===== src/rtl/seg_decode_monitor.sv =====
// Receive-side monitor for a seven-segment digit bus: glitch filter, BCD decode,
// modulo-10 sequence check, digit period measurement and saturating error count.
module seg_decode_monitor #(
    parameter int unsigned STABLE_CYCLES = 4,
    parameter int unsigned PERIOD_W      = 24
) (
    input  logic                clk,
    input  logic                rst,
    input  logic [6:0]          segments,
    output logic [3:0]          digit,
    output logic                digit_valid,
    output logic                bad_pattern,
    output logic                seq_err,
    output logic                locked,
    output logic [PERIOD_W-1:0] period,
    output logic [7:0]          err_count
);

    localparam int unsigned SW = $clog2(STABLE_CYCLES + 1);
    localparam logic [SW-1:0] STAB_MAX  = SW'(STABLE_CYCLES);
    localparam logic [SW-1:0] STAB_LAST = SW'(STABLE_CYCLES - 1);

    typedef enum logic {
        IDLE,
        LOCKED
    } state_t;

    state_t              state, state_nx;
    logic [6:0]          seg_q;
    logic [6:0]          accepted, accepted_nx;
    logic [SW-1:0]       stab_cnt, stab_nx;
    logic [PERIOD_W-1:0] cyc_cnt, cyc_nx;
    logic [PERIOD_W-1:0] period_nx;
    logic [3:0]          digit_nx;
    logic                dv_nx, bp_nx, se_nx;
    logic [7:0]          err_nx;
    logic [7:0]          err_inc;
    logic                accept;
    logic                is_digit;
    logic                is_blank;
    logic [3:0]          dec;
    logic [3:0]          digit_succ;

    always_comb begin
        is_digit = 1'b1;
        dec      = 4'd0;
        case (seg_q)
            7'h3F:   dec = 4'd0;
            7'h06:   dec = 4'd1;
            7'h5B:   dec = 4'd2;
            7'h4F:   dec = 4'd3;
            7'h66:   dec = 4'd4;
            7'h6D:   dec = 4'd5;
            7'h7D:   dec = 4'd6;
            7'h07:   dec = 4'd7;
            7'h7F:   dec = 4'd8;
            7'h6F:   dec = 4'd9;
            default: is_digit = 1'b0;
        endcase
        is_blank = (seg_q == '0);
    end

    always_comb begin
        if (segments != seg_q) begin
            stab_nx = '0;
        end else if (stab_cnt == STAB_MAX) begin
            stab_nx = stab_cnt;
        end else begin
            stab_nx = stab_cnt + 1'b1;
        end
    end

    // stab_cnt counts matching pairs; STABLE_CYCLES-1 pairs means STABLE_CYCLES equal samples
    assign accept     = (stab_cnt >= STAB_LAST) && (seg_q != accepted);
    assign digit_succ = (digit == 4'd9) ? 4'd0 : digit + 4'd1;
    assign err_inc    = (&err_count) ? err_count : err_count + 8'd1;

    always_comb begin
        state_nx    = state;
        accepted_nx = accepted;
        digit_nx    = digit;
        dv_nx       = 1'b0;
        bp_nx       = 1'b0;
        se_nx       = 1'b0;
        period_nx   = period;
        err_nx      = err_count;
        cyc_nx      = (&cyc_cnt) ? cyc_cnt : cyc_cnt + 1'b1;

        if (accept) begin
            accepted_nx = seg_q;
            if (is_blank) begin
                state_nx = IDLE;
            end else if (!is_digit) begin
                bp_nx    = 1'b1;
                err_nx   = err_inc;
                state_nx = IDLE;
            end else begin
                dv_nx    = 1'b1;
                digit_nx = dec;
                cyc_nx   = PERIOD_W'(1);
                state_nx = LOCKED;
                if (state == LOCKED) begin
                    period_nx = cyc_cnt;
                    if (dec != digit_succ) begin
                        se_nx  = 1'b1;
                        err_nx = err_inc;
                    end
                end
            end
        end
    end

    always_ff @(posedge clk or negedge rst) begin
        if (!rst) begin
            state       <= IDLE;
            seg_q       <= '0;
            accepted    <= '0;
            stab_cnt    <= '0;
            cyc_cnt     <= '0;
            digit       <= '0;
            digit_valid <= 1'b0;
            bad_pattern <= 1'b0;
            seq_err     <= 1'b0;
            period      <= '0;
            err_count   <= '0;
        end else begin
            state       <= state_nx;
            seg_q       <= segments;
            accepted    <= accepted_nx;
            stab_cnt    <= stab_nx;
            cyc_cnt     <= cyc_nx;
            digit       <= digit_nx;
            digit_valid <= dv_nx;
            bad_pattern <= bp_nx;
            seq_err     <= se_nx;
            period      <= period_nx;
            err_count   <= err_nx;
        end
    end

    assign locked = (state == LOCKED);

endmodule

===== config.mk =====
export PLATFORM = ihp-sg13g2
export DESIGN_NAME = seg_decode_monitor
export DESIGN_NICKNAME = d
export VERILOG_FILES = /design/src/rtl/seg_decode_monitor.sv
export SDC_FILE = /design/constraint.sdc
export NUM_CORES = 1
export LEC_CHECK = 0
export ABC_AREA = 0
export BUFFER_PORTS_ARGS = -buffer_cell sg13g2_buf_2
export CAP_MARGIN = 10
export CORE_ASPECT_RATIO = 0.7
export CORE_MARGIN = 20
export CORE_UTILIZATION = 50
export DETAILED_ROUTE_END_ITERATION = 10
export GPL_TIMING_DRIVEN = 0
export PLACE_DENSITY = 0.69
export SLEW_MARGIN = 0
export SYNTH_ARGS = -nofsm -noshare
export SYNTH_HDL_FRONTEND = slang
export SYNTH_SLANG_ARGS = --single-unit
export TNS_END_PERCENT = 10

===== constraint.sdc =====
create_clock -name clk -period 2.4 [get_ports clk]
set_clock_uncertainty 0.2 [all_clocks]
set_input_delay 0.24 -clock clk [delete_from_list [all_inputs] [get_ports clk]]
set_output_delay 0.24 -clock clk [all_outputs]
set_load 0.01 [all_outputs]

==> flow_metrics.tcl, run 1 <==
set metrics [dict create \
    status "finished, violations left" \
    nNetsFinal 474 \
    syn_to_final_growth_pct 23.2 \
    drt-total-wl_um 12500 \
    fp-row-count 25 \
    power_per_cell_area_mw_per_mm2 387 \
    start_kind "flop" \
    synthCells 357 \
    finalCritPeriodShare_pct 93.9 \
    synth.mux.area_fraction_pct 9.48 \
    cts_buffers 17 \
    p_sw_mw 0.503 \
    irDropWorstVdd_mv 4.14 \
    die_x_um 182 \
    antenna_found_initial 0 \
    clock_path_buffers 2 \
    antenna_left 0 \
    synth_comb_area_leader "simple AND/OR/NAND/NOR gates" \
    endpoint_kind "flop" \
    synth_compound_area_share_pct 7.13 \
    root_buffer "buf_8" \
    reg2reg_slack_ps 150 \
    placed_cells 436 \
    drtIter0Drc 241 \
    overflow 0 \
    clockPowerShare_pct 43.4 \
    slew_headroom_pct 85.4 \
    ioPinCount 49 \
    ys_warn_count 1 \
    holdPathStages 1 \
    layout_setup_ws_ps 146 \
    path_cells "buf_8, buf_2, nand3_1, buf_2, nor3_2, or2_1, nand4_1, a221oi_1, a221oi_1, buf_2, nor4_1, mux2_1" \
    cp_data_required_time_ps 2380 \
    rsz0062_at_grt "false" \
    syn_area_per_cell_um2 19.9 \
    synth_top_flop_cell "dfrbpq_1" \
    grt_pass1_wl_um 20000 \
    hpwl_um 9160 \
    die_area_mm2 0.0255 \
    sw_frac_of_total_pct 14.9 \
    cpMostUsedCell "buf_2" \
    n_tap_cell 0 \
    synth-xor-area-share_pct 6.95 \
    drc 0 \
    syn_area_mm2 0.00710 \
    grt_max_degree 17 \
    cp.arrival_ps 2230 \
    tightestPinTransition_ps 366 \
    core-area_mm2 0.0134 \
    drv_fanout 1 \
    synth_area_leaders "dfrbpq_1 56%, mux2_1 9.2%, xor2_1 4.7%" \
    period_needed_ps 2250 \
    finalSetupViolations 0 \
    timing.fmax_mhz 444 \
    grt_pass1_vias 3136 \
    power_mw 3.38 \
    hold_viol_final 0 \
    min_path_type "reg -> reg" \
    hp-start "err_count[1]" \
    seq_area_mm2 0.00397 \
    criticalPathCategory "reg -> reg" \
    instances_no_fill 478 \
    r2r_end "err_count[5]" \
    track_usage_pct 6.91 \
    rr_startpoint "seg_q[6]" \
    p_seq_share_pct 54.2 \
    ys_seq_area_share_pct 55.9 \
    cts.clk_slew.worst_paths_ps 30 \
    die_h_um 140 \
    maxCapViolCount 0 \
    wl_per_cell_um 26.2 \
    drtPass1Iterations 4 \
    synthTopCellsByCount "81 x dfrbpq_1, 36 x mux2_1, 29 x a21oi_1" \
    diodes 0 \
    hold_slack_ps 94.6 \
    dp_slack_ps -30.0 \
    yosys.area.top_type "dfrbpq_1" \
    dpl-instance-area_mm2 0.00776 \
    cts_sinks 81 \
    layout-drive-gt1-share_pct 19.9 \
    cts_tree "done" \
    critPathMaxFanout 8 \
    vias 2948 \
    violations "max-fanout violations" \
    ys_ff_latch 81 \
    initial_core_util_pct 52.9 \
    multiInputGateArea_mm2 0.00287 \
    fin_area_mm2 0.00874 \
    critPathMaxStageDelay_ps 200 \
    intPower_mw 2.88 \
    yosysMostFrequentCell "dfrbpq_1" \
    fillers 631 \
    cp_slowest_cell "mux2_1" \
    min_to "err_count[1]" \
    portBuffers 48 \
    gp_congestion 0.493 \
    combPwrFrac_pct 2.4 \
    synthesis.nets 366 \
    vias_per_cell 6.17 \
    ctsHtreeMaxLevel 4 \
    clk_latency_ps 300 \
    yosysUniqueCellTypes 35 \
    reg2regPathDepth 12 \
    drv_slew 0 \
    p_leak_nw 359 \
    synth-simple-area-share_pct 16.8 \
    netlist.area_leader.share_pct 55.9 \
]
[repair_timing]
action	CTS	global route
endpoints found under the hold margin	7	0
setup buffers	2	1
endpoints found under the setup margin	8	24
hold buffers	7	0
pin swaps	1	3
resized for setup	0	7
[registers in the layout, indices dropped and copies added, names as in the netlist]
register / flops
accepted: 7
digit: 4
stab_cnt: 3
cyc_cnt: 24
locked: 1
seg_q: 7
period: 24
err_count: 8
digit_valid: 1
seq_err: 1
bad_pattern: 1
[layer usage]
| layer | up-vias | GRT usage (%) | wire length [µm] |
|---|---|---|---|
| Metal1 | 1537 | - | - |
| Metal2 | 1366 | 16.4 | 6290 |
| Metal3 | 45 | 11.7 | 6030 |
| Metal4 | 0 | 0.0356 | 222 |
| Metal5 | - | 0 | 0 |
[metrics by stage]
step,setup TNS (ps),utilization (%)
6_report,0,65.1
5_1_grt,0,65.1
4_1_cts,0,64.9
3_5_place_dp,-176,57.8
3_3_place_gp,0,56.1
2_1_floorplan,0,-
[critical path: cells and delay by family, from the launching register on]
| family | cells | cell delay [ps] |
|---|---|---|
| compound gates | 2 | 250 |
| mux | 1 | 200 |
| flops | 1 | 190 |
| buf+inv | 4 | 450 |
| simple gates | 5 | 840 |
[how the worst max path moves through the flow]
stage / start / to / slack (ps) / cells past startpoint
finish: seg_q[6] / err_count[5] / 150 / 12
global route: seg_q[6] / err_count[5] / 20 / 12
CTS: seg_q[1] / period[13] / 50 / 12
detailed placement: cyc_cnt[0] / cyc_cnt[12] / -30 / 10
global placement: cyc_cnt[0] / cyc_cnt[16] / 260 / 8
floorplan: cyc_cnt[0] / cyc_cnt[22] / 520 / 8
[cell usage in the layout, fill, tap and decap left out]
cell            n
dfrbpq_1       81
buf_2          65
mux2_1         36
buf_1          34
a21oi_1        29
inv_1          24
xor2_1         23
nand2_1        20
nor2_1         19
buf_16         16
nand3_1        13
nor3_1         12
xnor2_1        11
o21ai_1        10
nor2b_1         7
nand4_1         7
dlygate4sd3_1   7
nor4_1          6
nand2b_1        6
and2_1          6
or2_1           6
a21o_1          6
and4_1          5
and3_1          4
buf_8           3
a22oi_1         3
a221oi_1        3
buf_4           2
nand3b_1        2
or3_1           2
nor4_2          2
nor3_2          2
nand2_2         2
and4_2          1
nor2b_2         1
or4_1           1
mux2_2          1
[power groups by stage]
stage	clock, mW	sequential (mW)	combinational [mW]
finish	1.47	1.83	0.0823
detailed placement	0	1.85	0.0744
floorplan	0	1.85	0.0366
global route	1.54	1.83	0.0910
CTS	1.49	1.83	0.0819
global placement	0	1.85	0.0651
[logic make-up (layout without fill, tap and decap cells)]
group | Yosys count | count (layout)
AND/OR/NAND/NOR | 124 | 124
multiplexers | 37 | 37
XOR/XNOR | 34 | 34
AO/OA/AOI/OAI | 51 | 51
buffers and inverters | 30 | 151
flip-flops | 81 | 81
[final cells by class]
type	count	area share (%)
clock inverter	15	0.934
sequential	81	45.4
inverter	9	0.560
timing repair buffer	89	9.30
buffer	21	2.45
clock buffer	17	8.57
multi-input combinational	246	32.8
(Power assumes the default switching activity.)
==> run 2: changes to the inputs <==
Settings changed: ABC_AREA 0 to 1, BUFFER_PORTS_ARGS -buffer_cell sg13g2_buf_2 to -buffer_cell sg13g2_buf_1.
==> run 2 against run 1 <==
- the run still ends with max-fanout violations unresolved
- register-to-register slack better by 40 ps
- hold slack worse by 14 ps
- clock power about the same
- sequential share of layout area up 1.5 points
- global-route usage up 0.095 points
- setup slack better by 38 ps
- total power down 0.41%
- fmax up 1.7%
- via count up 5.2%
- area after synthesis down 2.7%
- count of clock-buffer cells in the layout unchanged
- utilization down 1.2 points
==> flow_metrics.tcl, run 2 <==
set metrics [dict create \
    status "finished, violations left" \
    violations "max-fanout violations" \
    top_layer_used "Metal4" \
    hold_slack_ps 80.4 \
    initial_core_util_pct 52.2 \
    period_needed_ps 2220 \
    fp-row-count 25 \
    diodes 0 \
    drt-total-wl_um 12600 \
    cp.arrival_ps 2180 \
    crit_buf_inv 5 \
    wl_per_cell_um 24.5 \
    die_area_mm2 0.0250 \
    layout_setup_ws_ps 183 \
    netlist.area_leader.share_pct 57.4 \
    cts_sinks 81 \
    nNetsFinal 511 \
    wl_metal2_um 6280 \
    rsz0062_at_grt "true" \
    cp_data_required_time_ps 2360 \
    top_regs "cyc_cnt (24), period (24), err_count (8)" \
    yosysUniqueCellTypes 27 \
    slew_headroom_pct 86.4 \
    die_x_um 181 \
    path_cells "nand3_1, nor3_2, nand4_1, buf_4, nor3_2, nand4_1, nor3_2, nand2_2, inv_4, nand2_2, buf_2, buf_8, buf_4, a21oi_2" \
    p_leak_nw 354 \
    synthTopCellsByCount "81 x dfrbpq_1, 65 x nand2_1, 37 x inv_1" \
    ys_seq_area_share_pct 57.4 \
    min_path_type "reg -> reg" \
    cpMostUsedCell "nor3_2" \
    hold_viol_final 0 \
    mostFrequentLayoutCell "buf_1" \
    antenna_found_initial 0 \
    dpl-instance-area_mm2 0.00743 \
    root_buffer "buf_8" \
    cts_buffers 17 \
    finalSetupViolations 0 \
    synth_area_leaders "dfrbpq_1 57%, nand2_1 6.8%, xnor2_1 5.0%" \
    tightestPinTransition_ps 341 \
    dr_wl_metal3_um 6060 \
    vias 3102 \
    ys_ff_latch 81 \
    synthesis.nets 404 \
    grt_pass1_wl_um 20100 \
    fin_setup_tns_ps 0 \
    grt_max_degree 17 \
    post-route-util_pct 63.9 \
    crit_family "simple AND/OR/NAND/NOR gates" \
    drtIter0Drc 173 \
    drtPass1Iterations 4 \
    clock_path_buffers 2 \
    antenna_left 0 \
    ioPinCount 49 \
    yosys.area.top_type "dfrbpq_1" \
    power_per_cell_area_mw_per_mm2 398 \
    finalCritPeriodShare_pct 92.4 \
    placed_cells 467 \
    power_mw 3.37 \
    synth_top_flop_cell "dfrbpq_1" \
    syn_to_final_growth_pct 22.5 \
    hpwl_um 9370 \
    portBuffers 48 \
    irDropWorstVdd_mv 3.67 \
    endpoint_kind "flop" \
    track_usage_pct 7.00 \
    gp_congestion 0.506 \
    ctsHtreeMaxLevel 4 \
    core-area_mm2 0.0132 \
    final_cell_mix "84 x buf_1, 80 x dfrbpq_1, 65 x nand2_1, 52 x inv_1, 30 x o21ai_1" \
    die_h_um 138 \
    syn_area_per_cell_um2 17.5 \
    drc 0 \
    maxCapViolCount 0 \
    ys_warn_count 1 \
    overflow 0 \
    drv_slew 0 \
    fin_area_mm2 0.00846 \
    metal4_wirelength_um 264 \
    cts_tree "done" \
    cp_slowest_cell "dfrbpq_1" \
    critPathMaxStageDelay_ps 210 \
    timing.fmax_mhz 451 \
    critPathMaxFanout 8 \
    drv_fanout 1 \
    start_kind "flop" \
    grt_pass1_vias 3209 \
    cts.clk_slew.worst_paths_ps 30 \
    n_tap_cell 0 \
    syn_area_mm2 0.00691 \
    criticalPathCategory "reg -> reg" \
    clk_latency_ps 300 \
    synthCells 395 \
    vias_per_cell 6.02 \
    dp_slack_ps -244 \
    layout-drive-gt1-share_pct 8.35 \
    instances_no_fill 515 \
    yosysMostFrequentCell "dfrbpq_1" \
]
run 2: cell count changes after synthesis, moves of 6 or more:
| cell | delta |
|---|---|
| inv_1 | +28 |
| buf_2 | -7 |
| o21ai_1 | +20 |
| xnor2_1 | +13 |
| mux2_1 | -30 |
| a21oi_2 | +9 |
| xor2_1 | -11 |
| a21o_1 | -6 |
| or2_1 | -6 |
| a21oi_1 | -8 |
| nand2_1 | +45 |
| nand3_1 | +8 |
run 2: timing repair:
action	CTS	global route
hold endpoints to repair	7	0
pin swaps	3	5
endpoints found under the setup margin	9	10
cloned	0	0
resized for setup	1	5
hold buffers	7	0
setup buffers	3	6
run 2: metal layers:
metal / global-route usage (%) / vias to the layer above
Metal5: 0 / -
Metal4: 0 / 0
Metal3: 11.9 / 67
Metal2: 16.7 / 1429
Metal1: - / 1606
run 2: logic make-up (layout without fill, tap and decap cells):
kind of cell / after synthesis / in the layout / share of synthesized area, %
xor+xnor: 36 / 36 / 7.56
flops: 81 / 81 / 57.4
compound gates: 63 / 63 / 9.06
mux: 7 / 7 / 1.86
simple gates: 158 / 158 / 19.3
buf+inv: 50 / 170 / 4.81
run 2: final cells by class:
| cell class | instances | area [µm²] |
|---|---|---|
| fill | 654 | 4780 |
| sequential | 81 | 3970 |
| multi-input combinational | 264 | 2610 |
| clock buffer | 17 | 749 |
| timing repair buffer | 88 | 722 |
| inverter | 38 | 212 |
| buffer | 12 | 120 |
| clock inverter | 15 | 81.6 |
run 2: worst paths after layout:
kind | end | depth (start not counted) | slack, ps | from
min in group asynchronous | accepted[0] | 3 | 270 | rst
worst min-delay path | stab_cnt[0] | 1 | 80 | stab_cnt[0]
worst max-delay path | cyc_cnt[17] | 14 | 180 | cyc_cnt[1]
max in group asynchronous | cyc_cnt[2] | 5 | 1160 | rst
worst max register to register | cyc_cnt[17] | 14 | 180 | cyc_cnt[1]
worst min register to register | stab_cnt[0] | 1 | 80 | stab_cnt[0]
run 2: power by group:
part	total, mW	internal (mW)	switching [mW]
clock	1.47	1.02	0.450
combinational	0.0636	0.0242	0.0394
sequential	1.84	1.83	0.00808
==> run 3: changes to the inputs <==
--- a/config.mk
+++ b/config.mk
@@ -9,9 +9,9 @@
 export BUFFER_PORTS_ARGS = -buffer_cell sg13g2_buf_1
-export CAP_MARGIN = 10
+export CAP_MARGIN = 20
 export CORE_ASPECT_RATIO = 0.7
 export CORE_MARGIN = 20
-export CORE_UTILIZATION = 50
+export CORE_UTILIZATION = 57
 export DETAILED_ROUTE_END_ITERATION = 10
 export GPL_TIMING_DRIVEN = 0
-export PLACE_DENSITY = 0.69
+export PLACE_DENSITY = 0.78
 export SLEW_MARGIN = 0
--- a/constraint.sdc
+++ b/constraint.sdc
@@ -4,2 +4,2 @@
 set_output_delay 0.24 -clock clk [all_outputs]
-set_load 0.01 [all_outputs]
+set_load 0.05 [all_outputs]
==> run 3 against run 2 <==
- the flow still finishes with violations (max-fanout violations)
- sequential share of layout area is 2.1 points higher
- die area fell by 9.2%
- combinational power grew 5.5%
- hold slack worse by 35 ps
- cell area down 4.2%
- highest routed layer unchanged
==> flow_metrics.tcl, run 3 (synthesis gave the netlist of run 2 again) <==
set metrics [dict create \
    p_leak_nw 252 \
    hold_slack_ps 45.3 \
    drv_slew 0 \
    p_sw_mw 0.428 \
    gp_congestion 0.481 \
    dr_wl_metal3_um 5920 \
    slew_headroom_pct 85.7 \
    ctsHtreeMaxLevel 4 \
    clockPowerShare_pct 32.1 \
    nNetsFinal 511 \
    grt_max_degree 17 \
    criticalPathCategory "reg -> reg" \
    vias_per_cell 6.14 \
    top_layer_used "Metal4" \
    diodes 0 \
    metal4_wirelength_um 313 \
    cts_sinks 81 \
    cp_data_required_time_ps 2420 \
    grt_pass1_vias 3180 \
    portBuffers 48 \
    mostFrequentLayoutCell "buf_1" \
    tightestPinTransition_ps 359 \
    drtPass1Iterations 4 \
    hold_viol_final 0 \
    sw_frac_of_total_pct 15.3 \
    start_kind "flop" \
    core-area_mm2 0.0114 \
    fin_setup_tns_ps 0 \
    drtIter0Drc 245 \
    overflow 0 \
    endpoint_kind "flop" \
    track_usage_pct 7.79 \
    antenna_left 0 \
    intPower_mw 2.37 \
    timing.fmax_mhz 437 \
    vias 3164 \
    die_x_um 172 \
    finalSetupViolations 0 \
    power_per_cell_area_mw_per_mm2 345 \
    combPwrFrac_pct 2.4 \
    initial_core_util_pct 60.6 \
    wl_metal2_um 6640 \
    irDropWorstVdd_mv 10.8 \
    ioPinCount 49 \
    die_h_um 132 \
    maxCapViolCount 0 \
    top_regs "cyc_cnt (24), period (24), err_count (8)" \
    violations "max-fanout violations" \
    status "finished, violations left" \
    p_seq_share_pct 65.5 \
    wl_per_cell_um 25.0 \
    fillers 529 \
    cp.arrival_ps 2300 \
    drv_fanout 1 \
    finalCritPeriodShare_pct 95.4 \
    grt_pass1_wl_um 20200 \
    cts_buffers 17 \
    root_buffer "buf_4" \
    final_cell_mix "84 x buf_1, 81 x dfrbpq_1, 63 x nand2_1, 52 x inv_1, 30 x o21ai_1" \
    antenna_found_initial 0 \
    cts_tree "done" \
    fp-row-count 23 \
    hpwl_um 9470 \
    instances_no_fill 515 \
    cts.clk_slew.worst_paths_ps 30 \
    critPathMaxFanout 8 \
    syn_to_final_growth_pct 17.3 \
    n_tap_cell 0 \
    drt-total-wl_um 12900 \
    clk_latency_ps 340 \
    placed_cells 468 \
    layout-drive-gt1-share_pct 8.74 \
    die_area_mm2 0.0227 \
    clock_path_buffers 2 \
    drc 0 \
    min_path_type "in -> async" \
    period_needed_ps 2290 \
]
==> run 3: cell count changes in the layout (fill, tap and decap cells not counted), moves of 2 or more <==
cell,previous run,this run
buf_16,16,0
buf_8,2,17
buf_2,4,6
nand2_1,65,63
nand2_2,2,4
==> run 3: power groups by stage <==
stage          registers (mW)  logic (mW)  clock network [mW]
3_5_place_dp             1.85      0.0578                   0
6_report                 1.83      0.0671               0.899
4_1_cts                  1.83      0.0651               0.904
3_3_place_gp             1.86      0.0489                   0
2_1_floorplan            1.85      0.0243                   0
5_1_grt                  1.83      0.0726               0.953
==> run 3: what timing repair did <==
action	CTS	global route
endpoints found under the setup margin	8	42
pin swaps	3	5
gates resized for setup	1	7
setup buffers	3	5
hold buffers	7	0
hold endpoints to repair	10	0
==> run 3: final timing paths <==
path / start / end / slack, ps / cells past startpoint
max in group asynchronous: rst / cyc_cnt[18] / 1200 / 5
worst max register to register: cyc_cnt[0] / cyc_cnt[10] / 110 / 13
worst max-delay path: cyc_cnt[0] / cyc_cnt[10] / 110 / 13
worst min register to register: stab_cnt[0] / stab_cnt[0] / 70 / 1
min in group clk: stab_cnt[0] / stab_cnt[0] / 70 / 1
worst min-delay path: rst / digit[0] / 50 / 2
==> run 3: area by class of cell <==
cell class              count  area (µm²)  share of cell area, %
clock buffers              17         392                   4.84
flip-flops and latches     81        3970                   49.0
clock inverters            15        81.6                   1.01
repair buffers             88         711                   8.78
inverters                  38         212                   2.62
multi-input cells         264        2620                   32.3
plain buffers              12         120                   1.48
==> run 3: routing by layer <==
layer | up-vias | track usage [%]
Metal2 | 1490 | 18.9
Metal5 | - | 0
Metal1 | 1602 | -
Metal4 | 0 | 0
Metal3 | 72 | 12.9
==> run 3: critical path, stage by stage, from the launching register on <==
cell and delay [ps]:
dfrbpq_1 230, nand3_1 160, nor3_2 150, nand4_1 210, nor3_2 180, nand4_1 180
nor3_2 170, nand2_2 120, inv_4 50, nand2_2 60, buf_2 140, buf_8 100
buf_2 140, a21oi_2 80
==> run 3: per-stage QoR <==
| stage | power (mW) | area [µm²] | util (%) | setup slack, ps |
|---|---|---|---|---|
| floorplan | 1.88 | 6910 | - | 508 |
| global placement | 1.91 | 7260 | 63.7 | -182 |
| detailed placement | 1.91 | 7440 | 65.3 | -175 |
| CTS | 2.80 | 8050 | 70.7 | 39.6 |
| global route | 2.86 | 8100 | 71.1 | -25.4 |
| finish | 2.80 | 8100 | 71.1 | 111 |
